===== src/rtl/fp_alu_pkg.sv =====
// Opcodes and FSM state encoding shared by the FP-unit blocks.
package fp_alu_pkg;

  localparam logic [1:0] OP_ADD = 2'b00;
  localparam logic [1:0] OP_SUB = 2'b01;
  localparam logic [1:0] OP_MUL = 2'b10;
  localparam logic [1:0] OP_ILL = 2'b11;

  localparam logic [1:0] ST_IDLE   = 2'd0;
  localparam logic [1:0] ST_ADDSUB = 2'd1;
  localparam logic [1:0] ST_MUL    = 2'd2;
  localparam logic [1:0] ST_DONE   = 2'd3;

endpackage


===== src/rtl/mag_addsub.sv =====
// Combinational sign-magnitude adder/subtractor; sign_b is the already-effective sign.
module mag_addsub #(
  parameter int WIDTH = 26
) (
  input  logic [WIDTH-1:0] a,
  input  logic [WIDTH-1:0] b,
  input  logic             sign_a,
  input  logic             sign_b,
  output logic [WIDTH-1:0] mag,
  output logic             carry,
  output logic             sign
);

  logic [WIDTH:0] sum;

  assign sum = {1'b0, a} + {1'b0, b};

  always_comb begin
    // NOTE: every output gets a default first so no path leaves one unassigned (no latch).
    mag   = '0;
    carry = 1'b0;
    sign  = 1'b0;
    if (sign_a == sign_b) begin
      mag   = sum[WIDTH-1:0];
      carry = sum[WIDTH];
      sign  = sign_a;
    end else if (a > b) begin
      mag  = a - b;
      sign = sign_a;
    end else if (b > a) begin
      mag  = b - a;
      sign = sign_b;
    end
    // Equal magnitudes with opposite signs fall through to a positive zero.
  end

endmodule


===== src/rtl/mantissa_alu.sv =====
// Mantissa ALU: single-cycle sign-magnitude add/sub and WIDTH-cycle shift-add multiply.
module mantissa_alu
  import fp_alu_pkg::*;
#(
  parameter int WIDTH = 26
) (
  input  logic             clk,
  input  logic             rst,
  input  logic             in_valid,
  output logic             in_ready,
  input  logic [WIDTH-1:0] input_a,
  input  logic [WIDTH-1:0] input_b,
  input  logic             sign_a,
  input  logic             sign_b,
  input  logic [1:0]       operation,
  output logic             out_valid,
  input  logic             out_ready,
  output logic [WIDTH-1:0] result,
  output logic [WIDTH-1:0] result_hi,
  output logic             carry,
  output logic             sign_out,
  output logic             op_err
);

  localparam int CNT_W = $clog2(WIDTH + 1);

  logic [1:0]       state;
  logic [CNT_W-1:0] cnt;
  logic [WIDTH-1:0] opa;
  logic [WIDTH-1:0] opb;       // doubles as the low product half while multiplying
  logic [WIDTH-1:0] acc_hi;
  logic             sa;
  logic             sb_eff;
  logic [1:0]       op_q;

  logic [WIDTH-1:0] as_mag;
  logic             as_carry;
  logic             as_sign;

  logic [WIDTH:0]   step_sum;
  logic [WIDTH-1:0] next_hi;
  logic [WIDTH-1:0] next_lo;

  assign in_ready  = (state == ST_IDLE);
  assign out_valid = (state == ST_DONE);

  mag_addsub #(.WIDTH(WIDTH)) u_addsub (
    .a      (opa),
    .b      (opb),
    .sign_a (sa),
    .sign_b (sb_eff),
    .mag    (as_mag),
    .carry  (as_carry),
    .sign   (as_sign)
  );

  // One shift-add step: add the multiplicand if the current multiplier bit is set, then shift right.
  assign step_sum = {1'b0, acc_hi} + (opb[0] ? {1'b0, opa} : {(WIDTH+1){1'b0}});
  assign next_hi  = step_sum[WIDTH:1];
  assign next_lo  = {step_sum[0], opb[WIDTH-1:1]};

  always_ff @(posedge clk) begin
    // NOTE: state registers use non-blocking assignments so every update sees pre-edge values.
    if (rst) begin
      // NOTE: operand/accumulator registers are deliberately not reset; they are always loaded on accept.
      state     <= ST_IDLE;
      cnt       <= '0;
      result    <= '0;
      result_hi <= '0;
      carry     <= 1'b0;
      sign_out  <= 1'b0;
      op_err    <= 1'b0;
    end else begin
      case (state)
        ST_IDLE: begin
          if (in_valid) begin
            opa    <= input_a;
            opb    <= input_b;
            sa     <= sign_a;
            sb_eff <= (operation == OP_SUB) ? ~sign_b : sign_b;
            op_q   <= operation;
            acc_hi <= '0;
            cnt    <= '0;
            state  <= (operation == OP_MUL) ? ST_MUL : ST_ADDSUB;
          end
        end
        ST_ADDSUB: begin
          result_hi <= '0;
          if (op_q == OP_ILL) begin
            result   <= '0;
            carry    <= 1'b0;
            sign_out <= 1'b0;
            op_err   <= 1'b1;
          end else begin
            result   <= as_mag;
            carry    <= as_carry;
            sign_out <= as_sign;
            op_err   <= 1'b0;
          end
          state <= ST_DONE;
        end
        ST_MUL: begin
          acc_hi <= next_hi;
          opb    <= next_lo;
          cnt    <= cnt + CNT_W'(1);
          if (cnt == CNT_W'(WIDTH - 1)) begin
            result    <= next_lo;
            result_hi <= next_hi;
            carry     <= 1'b0;
            sign_out  <= sa ^ sb_eff;
            op_err    <= 1'b0;
            cnt       <= '0;
            state     <= ST_DONE;
          end
        end
        ST_DONE: begin
          if (out_ready) state <= ST_IDLE;
        end
        default: state <= ST_IDLE;
      endcase
    end
  end

endmodule


===== config.mk =====
export PLATFORM = asap7
export DESIGN_NAME = mantissa_alu
export DESIGN_NICKNAME = d
export VERILOG_FILES = /design/src/rtl/fp_alu_pkg.sv /design/src/rtl/mag_addsub.sv /design/src/rtl/mantissa_alu.sv
export SDC_FILE = /design/constraint.sdc
export NUM_CORES = 1
export LEC_CHECK = 0
export ABC_AREA = 1
export BUFFER_PORTS_ARGS = -buffer_cell BUFx2_ASAP7_75t_R
export CAP_MARGIN = 20
export CELL_PAD_IN_SITES_DETAIL_PLACEMENT = 1
export CELL_PAD_IN_SITES_GLOBAL_PLACEMENT = 1
export CORE_MARGIN = 2.5
export CORE_UTILIZATION = 48
export CORNER = BC
export CTS_CLUSTER_DIAMETER = 50
export DETAILED_ROUTE_END_ITERATION = 12
export PLACE_DENSITY_LB_ADDON = 0.1
export SYNTH_ARGS = -nofsm -noshare
export SYNTH_HDL_FRONTEND = slang
export SYNTH_SLANG_ARGS = --single-unit

===== constraint.sdc =====
# times in ps, capacitances in fF
create_clock -name clk -period 341 [get_ports clk]
set_input_delay 68.2 -clock clk [delete_from_list [all_inputs] [get_ports clk]]
set_output_delay 68.2 -clock clk [all_outputs]
set_load 0.5 [all_outputs]

Word level (Yosys, flattened, before mapping) --
Cells that the tools add are included. Widths: inputs -> output; s select.
Operators by class: $lt $le $gt $ge 2, reductions and logical operators 8, muxes and demuxes 34, add/subtract/negate cells 5, equality and inequality tests 11, bitwise operators 3
Operator list (number):
- $mux 26 | 9
- $pmux 26 s2 | 4
- $add 26x26->27 | 2
- $gt 26x26->1 | 2
- $sub 26x26->26 | 2
- $mux 1 | 10
- $mux 5 | 2
- $pmux 5 s2 | 1
- $reduce_and 3->1 | 3
- $eq 2x2->1 const B | 4
- $mux 2 | 4
- $pmux 2 s4 | 1
- $pmux 1 s2 | 3
- $add 5x1->5 const B | 1
- $eq 5x5->1 const B | 1
- $eq 2x1->1 const B | 2
- $ne 2x2->1 const B | 2
- $reduce_and 2->1 | 2
- $reduce_bool 2->1 | 2
- $logic_not 2->1 | 1
- $ne 2x1->1 const B | 1
- $not 1->1 | 2
- $eq 1x1->1 | 1
- $xor 1x1->1 | 1
Storage, ports and cells: bits of input ports 60, output and inout bits 57, flip-flop bits (word level) 144, word-level logic and storage cells 76

Longest topological paths before layout --
Gate-level depths: netlist (run 1).
word-level depth 6, depth in mapped cells 16, mapped depth without buffers 15

Modules after synthesis --
From an unflattened synthesis (run 1), not the netlist that was laid out.
Unflattened totals: cell total of the unflattened synthesis 2248, area, all modules 239.010 um^2
By module, submodules not included:
- mantissa_alu | instances 1, cells an instance 1138, area an instance 131.337 um^2, sequential area each 41.990 um^2
- mag_addsub | instances 1, cells an instance 1110, area an instance 107.673 um^2, sequential area each 0.000 um^2

Least setup slack after synthesis (run 1) --
Ideal clock, no wire load.
path kind register to register, from reg opb[0], to reg acc_hi[21], data arrival time 282.4 ps, period minus slack after synthesis 294.1 ps, stages on the path, launching flop included 15, buffers on the path 2, setup time 11.7 ps, data required time 329.3 ps, setup slack 46.9 ps, cell sequence DFFHQNx1 BUFx3 BUFx2 NOR3x1 INVx1 FAx1 NAND2x1 AOI21x1 AOI21x1 OAI21x1 AOI21x1 OAI21x1 OR2x2 NAND2x1 AOI21x1
Between the ends: longest elaborated chain between the ends 3
Ends and longest elaborated chain:
- start, declared | line mantissa_alu.sv:30 | logic [WIDTH-1:0] opb;
- start signal, assigned | line mantissa_alu.sv:78 | opb <= input_b;
- start signal, assigned | line mantissa_alu.sv:104 | opb <= next_lo;
- $mux 26 | line mantissa_alu.sv:58 | assign step_sum = {1'b0, acc_hi} + (opb[0] ? {1'b0, opa} : {(WIDTH+1){1'b0}});
- $add 26x26->27 | line mantissa_alu.sv:58
- $pmux 26 s2 | line mantissa_alu.sv:74 | case (state)
- end signal, assigned | line mantissa_alu.sv:103 | acc_hi <= next_hi;
- end, declared | line mantissa_alu.sv:31 | logic [WIDTH-1:0] acc_hi;
Every way passes these cells. A chain may end at the register's enable or synchronous reset.

Worst setup path in the final report (run 1) --
from reg opa[7], to reg result[9]
Between the ends: longest elaborated chain between the ends 6, elaborated cells between the ends (all ways) 10, classes of those cells add/sub (3); order compare (2); mux (5)
Ends and longest elaborated chain:
- start, declared | line mantissa_alu.sv:29 | logic [WIDTH-1:0] opa;
- start signal, assigned | line mantissa_alu.sv:77 | opa <= input_a;
- $sub 26x26->26 / $gt 26x26->1 (equally long branches) | line mag_addsub.sv:31, mag_addsub.sv:30
- $mux 26 | line mag_addsub.sv:30 | end else if (b > a) begin
- $mux 26 | line mag_addsub.sv:27 | end else if (a > b) begin
- $mux 26 * | line mag_addsub.sv:23 | if (sign_a == sign_b) begin
- $mux 26 * | line mantissa_alu.sv:89 | if (op_q == OP_ILL) begin
- $pmux 26 s2 * | line mantissa_alu.sv:74
- end signal, assigned | line mantissa_alu.sv:95 | result <= as_mag;
- end signal, assigned | line mantissa_alu.sv:107 | result <= next_lo;
- end, declared | line mantissa_alu.sv:18 | output logic [WIDTH-1:0] result,
Every way passes the cells marked *; elsewhere a longest branch is shown, timed or not.

==> impl_metrics.json, run 1 <==
{
  "fillerInstances": 3475,
  "startpoint_type": "flop",
  "maxCapViolCount": 0,
  "ant_nets": 0,
  "drtIter0Drc": 207,
  "setup_violations": 0,
  "holdBufCountCts": 0,
  "setup.worst_path.end_class": "flop",
  "crit_buf_inv": 3,
  "cts_tree": "done",
  "die_h_um": 26.37,
  "worst_hold_slack_ps": 10.45,
  "async_flop_share_pct": 0,
  "drc": 0,
  "status": "completed",
  "portBuffers": 116,
  "first_pass_iters": 4,
  "critPathMostFrequentCell": "NAND2x2",
  "grt_pass1_wl_um": 9642,
  "slowest_stage": "DFFHQNx1",
  "grt_pass1_vias": 16950,
  "htreeDepth": 4,
  "setup_tns_ps": 0,
  "cp_slowest_stage_delay_ps": 64,
  "rsz0062_at_grt": "no",
  "routed_wl_um": 6505,
  "coreArea_sq_um": 449.2,
  "seq_area_sq_um": 41.99,
  "grt_max_degree": 67,
  "chipWidth_um": 26.37,
  "worstPathMaxFanout": 15,
  "yosys.area.top_type": "DFFHQNx1",
  "cp_top_family": "simple AND/OR/NAND/NOR gates",
  "synthToLayoutAreaGrowth_pct": 7.991,
  "path_cells": "XNOR2x2 -> NAND2x2 -> INVx3 -> NAND2x2 -> NOR2x2 -> NAND2x2 -> NAND2x2 -> INVx3 -> NOR2x2 -> NOR2x2 -> BUFx3 -> OAI21x1 -> AOI21x1 -> OAI21x1 -> AOI21x1",
  "dr_total_vias": 17760,
  "dieArea_sq_um": 695.6,
  "rows": 78,
  "synth_flop_cell": "DFFHQNx1",
  "min_path_type": "input pin to flop",
  "hold_violations": 0,
  "cts_inserted_buffers": 17,
  "report.final.slew_viol_count": 0,
  "period_share_pct": 92.44,
  "initial_core_util_pct": 48.82,
  "drt-m2-wl_um": 2437,
  "post-route-util_pct": 52.72,
  "gp_congestion": 0.6091,
  "seq_area_frac_synth_pct": 19.15,
  "routed_via_density": 7.604,
  "track_usage_pct": 11.07,
  "netlist_area_sq_um": 219.3,
  "syn_nets": 2141,
  "cts.sinks": 144,
  "drive_gt1_share_pct": 22.40,
  "netlist_instances": 2077,
  "netlist_top_cells_area": "DFFHQNx1 19%, NOR2x1 12%, AOI21x1 11%",
  "antenna_cells": 0,
  "crit_required_ps": 390,
  "cts_setup_buffers": 0,
  "yosysWarningCount": 1,
  "ioPinCount": 117,
  "m4_length_um": 702,
  "cts-resized-gates": 0,
  "multiInputGateArea_sq_um": 155.0,
  "critPathArrivalTime_ps": 364,
  "synth.avg_cell_area_sq_um": 0.1056,
  "tightestPinTransition_ps": 142.8,
  "max_freq_mhz": 3172,
  "finClkSkew_ps": 14.58,
  "maxUsedRoutingLayer": "M5",
  "ctsLongestPathBuffers": 2,
  "synth_top_area_share_pct": 19.15,
  "gr-total-overflow": 0,
  "critical_path_class": "flop to flop",
  "path_clk_slew_ps": 12,
  "dr_wl_m3_um": 3185,
  "clock_latency_ps": 71,
  "synth_cell_type_count": 37,
  "wl_per_cell_um": 2.786,
  "ys_ff_latch": 144,
  "hpwl_um": 5393,
  "root_buffer": "BUFx8",
  "fin_nets": 2230,
  "slew_headroom_pct": 55.36,
  "period_needed_ps": 315.2
}
-- final cells by class --
type                            count  area share [%]
Clock buffer                       22           2.789
Clock inverter                     10          0.5356
Inverter                          336           6.372
Multi-Input combinational cell   1512           65.47
Sequential cell                   144           17.73
Tap cell                          156           1.921
Timing Repair Buffer              155           5.184
-- kinds of logic after synthesis --
| kind of cell | after synthesis | share of synthesized area (%) |
|---|---|---|
| fa+ha+maj | 6 | 0.4920 |
| flops | 144 | 19.15 |
| simple gates | 703 | 29.90 |
| buf+inv | 421 | 10.19 |
| xor+xnor | 56 | 4.095 |
| compound gates | 747 | 36.17 |
-- registers in the layout (all words and copies together), names as in the netlist --
signal	count
acc_hi	26
opa	26
opb	26
result	26
result_hi	26
cnt	5
op_q	2
state	2
carry	1
op_err	1
sa	1
sb_eff	1
sign_out	1
-- worst register-to-register path, stage delays in order (launching register included) --
cell and delay (ps):
DFFHQNx1 64, XNOR2x2 41, NAND2x2 19, INVx3 9, NAND2x2 11, NOR2x2 14
NAND2x2 11, NAND2x2 14, INVx3 10, NOR2x2 9, NOR2x2 9, BUFx3 31
OAI21x1 21, AOI21x1 11, OAI21x1 12, AOI21x1 12
-- metal layers --
metal,up-vias,GRT usage (%)
M7,-,0
M6,0,0
M5,0,2.413
M4,114,4.108
M3,931,22.67
M2,9861,24.34
M1,6849,-
-- synth_stat cells (2+ instances only) --
| master | number |
|---|---|
| AOI21x1 | 204 |
| NAND2x1 | 201 |
| INVx3 | 5 |
| OA211x2 | 5 |
| XNOR2x2 | 12 |
| BUFx2 | 60 |
| BUFx5 | 2 |
| NOR2x1 | 289 |
| AND2x2 | 94 |
| MAJx2 | 2 |
| BUFx6f | 11 |
| AOI221x1 | 2 |
| AND2x4 | 3 |
| DFFHQNx1 | 144 |
| BUFx3 | 11 |
| OAI21x1 | 202 |
| AO32x1 | 2 |
| INVx2 | 15 |
| NAND2x2 | 14 |
| NOR3x1 | 17 |
| OA21x2 | 83 |
| AO221x1 | 2 |
| XOR2x2 | 44 |
| FAx1 | 4 |
| AO21x1 | 242 |
| AOI211x1 | 3 |
| NOR2x2 | 16 |
| NAND3x1 | 12 |
| OR2x2 | 3 |
| INVx1 | 316 |
| AND3x1 | 49 |
| OR3x1 | 3 |
-- path summary, 6_finish.rpt --
| path | slack, ps | depth (start not counted) | to | startpoint |
|---|---|---|---|---|
| max reg2reg | 26 | 15 | result[9]$_SDFFE_PP0P_ | opa[7]$_DFFE_PP_ |
| min reg2reg | 43 | 1 | result[0]$_SDFFE_PP0P_ | result[0]$_SDFFE_PP0P_ |
| max | 26 | 15 | result[9]$_SDFFE_PP0P_ | opa[7]$_DFFE_PP_ |
| min | 10 | 2 | opa[1]$_DFFE_PP_ | input_a[1] |
-- per-stage QoR --
step	area, sq um	cells	setup WS, ps
detailed placement	229.0	2303	34.60
finish	236.8	2335	25.78
CTS	236.8	2335	32.01
global route	236.8	2335	16.71
global placement	229.0	2303	38.01
floorplan	219.3	2077	46.86
-- placed cells by master (no fill, tap or decap), types with 2 or more instances in the layout --
cell type and n:
INVx3 8, AND2x4 3, INVx6 3, OR2x2 3, AO21x1 242, OAI21x1 202
OR3x1 3, BUFx3 32, NOR2x1 288, BUFx16f 16, BUFx2 117, BUFx24 2
DFFHQNx1 144, NAND3x1 12, AO32x1 2, OA211x2 5, FAx1 4, INVx1 314
OA21x2 83, XOR2x2 44, AOI21x1 204, NAND2x1 201, NOR3x1 17, XNOR2x2 12
AND3x1 48, NOR2x2 17, AO221x1 2, AND2x2 94, MAJx2 2, AOI211x1 3
INVx5 2, INVx2 17, BUFx6f 7, NAND2x2 14, AOI221x1 2
Power of run 1 is left out: the tool's default activity adds up to more than one toggle a clock period on the data nets, which glitch-free logic cannot reach.
==> inputs of run 2 (changes only) <==
Settings changed: CORE_ASPECT_RATIO set to 0.75.
==> run 2 against run 1 <==
Effect of this change: register-to-register slack better by 2 ps; global-route usage is 0.10 points lower; via count is 1.0% higher; hold slack better by 9.2 ps; first-iteration DRC count is 31% higher; flip-flop and latch count stayed put; design area is 0.43% higher; final cell count is 0.69% lower; die area is 0.32% higher; critical path type unchanged; routed wire length hardly changed; worst setup slack better by 1.7 ps; sequential share of layout area is 0.076 points lower.
==> impl_metrics.json, run 2 (same netlist as run 1, synthesis figures left out) <==
{
  "seq_area_sq_um": 41.99,
  "ioPinCount": 117,
  "slowest_stage": "DFFHQNx1",
  "report.final.slew_viol_count": 0,
  "critical_path.endpoint": "result[9]$_SDFFE_PP0P_",
  "cts.sinks": 144,
  "clock_latency_ps": 64,
  "dr_total_vias": 17940,
  "cts-resized-gates": 0,
  "initial_core_util_pct": 49.23,
  "final_common_cell": "INVx1",
  "worstPathMaxFanout": 10,
  "antenna_cells": 0,
  "multiInputGateArea_sq_um": 155.0,
  "coreArea_sq_um": 445.4,
  "fillerInstances": 3420,
  "r2r_start": "opa[18]$_DFFE_PP_",
  "cts_tree": "done",
  "setup.worst_path.end_class": "flop",
  "wl_per_cell_um": 2.806,
  "grt_pass1_wl_um": 9647,
  "period_share_pct": 91.95,
  "setup_violations": 0,
  "setup_tns_ps": 0,
  "min_path_type": "input pin to flop",
  "period_needed_ps": 313.5,
  "dpl-instance-area_sq_um": 229.0,
  "worst_hold_slack_ps": 19.62,
  "reg2reg_to": "result[9]$_SDFFE_PP0P_",
  "r2r_setup_slack_ps": 27,
  "ctsLongestPathBuffers": 2,
  "cts_setup_buffers": 0,
  "die_h_um": 23.51,
  "grt_pass1_vias": 16400,
  "root_buffer": "BUFx8",
  "gr-total-overflow": 0,
  "critPathArrivalTime_ps": 362,
  "startpoint_type": "flop",
  "dieArea_sq_um": 697.8,
  "first_pass_iters": 4,
  "hpwl_um": 5389,
  "crit_required_ps": 390,
  "ant_nets": 0,
  "final_area_sq_um": 237.8,
  "crit_buf_inv": 2,
  "status": "completed",
  "maxUsedRoutingLayer": "M5",
  "reg2reg_depth": 14,
  "worstHoldStart": "input_a[0]",
  "chipWidth_um": 29.68,
  "slew_headroom_pct": 45.54,
  "final_cell_mix": "314 x INVx1, 288 x NOR2x1, 242 x AO21x1",
  "fin_nets": 2236,
  "max_freq_mhz": 3189,
  "dr_wl_m3_um": 3026,
  "path_cells": "INVx2 -> NOR2x1 -> NOR2x2 -> NAND2x1 -> NOR2x2 -> AND2x4 -> NAND2x2 -> NOR2x2 -> NOR2x2 -> BUFx3 -> OAI21x1 -> AOI21x1 -> OAI21x1 -> AOI21x1",
  "grt_max_degree": 66,
  "finClkSkew_ps": 8.060,
  "routed_wl_um": 6508,
  "path_clk_slew_ps": 11,
  "routed_via_density": 7.735,
  "crit_path_start": "opa[18]$_DFFE_PP_",
  "m4_length_um": 618,
  "rows": 67,
  "cp_top_family": "simple AND/OR/NAND/NOR gates",
  "critPathMostFrequentCell": "NOR2x2",
  "track_usage_pct": 10.97,
  "synthToLayoutAreaGrowth_pct": 8.457,
  "portBuffers": 116,
  "tightestPinTransition_ps": 174.3,
  "gp_congestion": 0.6173,
  "critical_path_class": "flop to flop",
  "holdBufCountCts": 0,
  "maxCapViolCount": 0,
  "rsz0062_at_grt": "no",
  "drt-m2-wl_um": 2745,
  "cp.depth": 14,
  "drc": 0,
  "cts_inserted_buffers": 17,
  "htreeDepth": 4,
  "cp_slowest_stage_delay_ps": 59,
  "drive_gt1_share_pct": 22.61,
  "drtIter0Drc": 272,
  "hold_violations": 0
}
[run 2: cell types whose count changed in the layout (fill, tap and decap cells not counted), moves of 2 or more]
cell | before | now
BUFx24 | 2 | 4
BUFx3 | 32 | 36
BUFx2 | 117 | 119
BUFx6f | 7 | 9
CKINVDCx5p33 | 0 | 2
BUFx12 | 1 | 3
INVx6 | 3 | 0
INVx3 | 8 | 6
[run 2: how the worst min path moves through the flow]
| stage | endpoint | slack [ps] | cells after the start |
|---|---|---|---|
| floorplan | result[0]$_SDFFE_PP0P_ | 39 | 1 |
| global placement | result[0]$_SDFFE_PP0P_ | 41 | 1 |
| detailed placement | result[0]$_SDFFE_PP0P_ | 40 | 1 |
| CTS | opa[0]$_DFFE_PP_ | 11 | 2 |
| global route | opa[0]$_DFFE_PP_ | 17 | 2 |
| finish | opa[0]$_DFFE_PP_ | 20 | 2 |
[run 2: layout make-up]
cell class	instances	share of cell area (%)
multi-input cells	1512	65.19
flip-flops and latches	144	17.65
inverters	336	6.345
repair buffers	161	5.431
clock buffers	27	3.353
well taps	134	1.643
clock inverters	5	0.3862
[run 2: per-stage QoR]
| step | instances | util (%) | worst slack, ps |
|---|---|---|---|
| 2_1_floorplan | 2077 | - | 46.86 |
| 3_3_place_gp | 2287 | 51.40 | 34.44 |
| 3_5_place_dp | 2287 | 51.40 | 31.85 |
| 4_1_cts | 2319 | 53.39 | 27.81 |
| 5_1_grt | 2319 | 53.39 | 19.17 |
| 6_report | 2319 | 53.39 | 27.47 |
[run 2: worst reg2reg max path, delay by kind of cell, from the launching register on]
family,cells,stage delay [ps]
buffers and inverters,2,44
and+or+nand+nor,8,153
AOI/OAI and AO/OA,4,45
DFF,1,59
[run 2: routing by layer]
| metal | vias to the layer above | global-route usage, % |
|---|---|---|
| M5 | 0 | 1.635 |
| M1 | 6860 | - |
| M3 | 977 | 21.47 |
| M4 | 94 | 2.898 |
| M7 | - | 0 |
| M2 | 10010 | 26.94 |
| M6 | 0 | 0 |
Power of run 2 is left out for the same reason.
==> inputs of run 3 (changes only) <==
Settings changed: CORE_MARGIN 2.5 to 2.
==> run 3 against run 2 <==
Effect of this change: clock-buffer cell count rose by 1; die area fell by 7.5%; worst setup slack lost 3.0 ps; flip-flop and latch count is the same; register-to-register slack got worse by 3 ps; critical endpoint is now result[21]$_SDFFE_PP0P_; final cell count about the same; design area increased by 0.14%; fmax shrank 0.95%; global-route usage grew 0.96 points.
==> impl_metrics.json, run 3 (same netlist as run 1, synthesis figures left out) <==
{
  "status": "completed",
  "period_needed_ps": 316.6,
  "use_m2_pct": 29.35,
  "antenna_cells": 0,
  "finClkSkew_ps": 6.573,
  "drc": 0,
  "report.final.slew_viol_count": 0,
  "hold_violations": 0,
  "final_common_cell": "INVx1",
  "holdPathStages": 2,
  "startpoint_type": "flop",
  "first_pass_iters": 4,
  "grt_max_degree": 66,
  "portBuffers": 116,
  "drive_gt1_share_pct": 22.68,
  "rows": 67,
  "ctsLongestPathBuffers": 2,
  "cts_inserted_buffers": 17,
  "use_m4_pct": 3.420,
  "die_h_um": 22.51,
  "critical_path_class": "flop to flop",
  "grt_pass1_vias": 16360,
  "max_freq_mhz": 3159,
  "top_usage_layer": "M2",
  "cts_setup_buffers": 0,
  "slew_headroom_pct": 46.65,
  "period_share_pct": 92.83,
  "hpwl_um": 5367,
  "initial_core_util_pct": 49.23,
  "routed_wl_um": 6495,
  "stdcell_count": 2321,
  "path_clk_slew_ps": 11,
  "setup_violations": 0,
  "dieArea_sq_um": 645.6,
  "coreArea_sq_um": 445.4,
  "hold_end": "opa[4]$_DFFE_PP_",
  "clock_latency_ps": 62,
  "min_path_type": "input pin to flop",
  "cts.sinks": 144,
  "chipWidth_um": 28.68,
  "final_cell_mix": "314 x INVx1, 288 x NOR2x1, 242 x AO21x1",
  "tightestPinTransition_ps": 170.7,
  "rsz0062_at_grt": "no",
  "reg2reg_to": "result[21]$_SDFFE_PP0P_",
  "track_usage_pct": 11.92,
  "grt_use_m3_pct": 23.55,
  "root_buffer": "BUFx8",
  "r2r_setup_slack_ps": 24,
  "cts_tree": "done",
  "post-route-util_pct": 53.47,
  "synthToLayoutAreaGrowth_pct": 8.610,
  "maxCapViolCount": 0,
  "worstHoldStart": "input_a[4]",
  "htreeDepth": 4,
  "grt_pass1_wl_um": 9632,
  "r2r_start": "opb[16]$_DFFE_PP_",
  "dp.cells": 2289,
  "reg2reg_depth": 14,
  "ioPinCount": 117,
  "setup.worst_path.end_class": "flop",
  "gp_congestion": 0.6204,
  "ant_nets": 0,
  "dr_total_vias": 17950,
  "critPathArrivalTime_ps": 365,
  "wl_per_cell_um": 2.798,
  "routed_via_density": 7.735,
  "fin_nets": 2238,
  "cts-resized-gates": 0,
  "worstPathMaxFanout": 9,
  "gr-total-overflow": 0,
  "setup_tns_ps": 0,
  "crit_required_ps": 389,
  "drtIter0Drc": 266,
  "holdBufCountCts": 0
}
[run 3: changes by cell type in the layout (fill, tap and decap cells not counted), sizes merged]
cell	change
INV	-1
BUF	+3
[run 3: worst max-delay path by stage]
stage	start	endpoint	slack, ps	cells past startpoint
global route	opb[0]$_DFFE_PP_	acc_hi[23]$_DFFE_PP_	16	14
detailed placement	opa[22]$_DFFE_PP_	result[21]$_SDFFE_PP0P_	31	14
global placement	opa[22]$_DFFE_PP_	result[17]$_SDFFE_PP0P_	32	14
finish	opb[16]$_DFFE_PP_	result[21]$_SDFFE_PP0P_	24	14
CTS	opb[0]$_DFFE_PP_	acc_hi[15]$_DFFE_PP_	27	14
floorplan	opb[0]$_DFFE_PP_	acc_hi[21]$_DFFE_PP_	47	14
[run 3: critical path, stage by stage, from the launching register on]
cell and delay [ps]:
DFFHQNx1 53, INVx1 20, NOR2x1 14, NOR2x1 27, NAND2x2 23, NOR2x1 20, AO21x1 25, NAND2x1 11
NAND2x1 11, NOR2x2 21, BUFx6f 24, OAI21x1 12, AOI21x1 10, OAI21x1 15, AOI21x1 11
[run 3: cell type report]
cell class / count / area, sq um
Multi-Input combinational cell: 1512 / 155.0
Tap cell: 134 / 3.907
Timing Repair Buffer: 163 / 13.09
Clock inverter: 4 / 0.8311
Inverter: 336 / 15.09
Fill cell: 3460 / 207.3
Sequential cell: 144 / 41.99
Clock buffer: 28 / 8.223
[run 3: through the flow]
step | hold slack [ps] | setup slack (ps) | instance area (sq um)
finish | 20.41 | 24.45 | 238.2
global route | 17.39 | 15.86 | 238.2
CTS | 16.79 | 26.50 | 238.2
detailed placement | 42.78 | 30.69 | 229.1
global placement | 40.94 | 31.95 | 229.1
floorplan | 39.07 | 46.86 | 219.3
[run 3: per-layer routing]
layer / vias to the layer above / wire, um / share of wire (%)
M5: 2 / 82 / 1.3
M6: 0 / 3 / 0.046
M4: 100 / 626 / 9.6
M7: - / 0 / 0
M1: 6864 / - / -
M2: 10040 / 2738 / 42
M3: 945 / 3045 / 47
Power of run 3 is left out for the same reason.
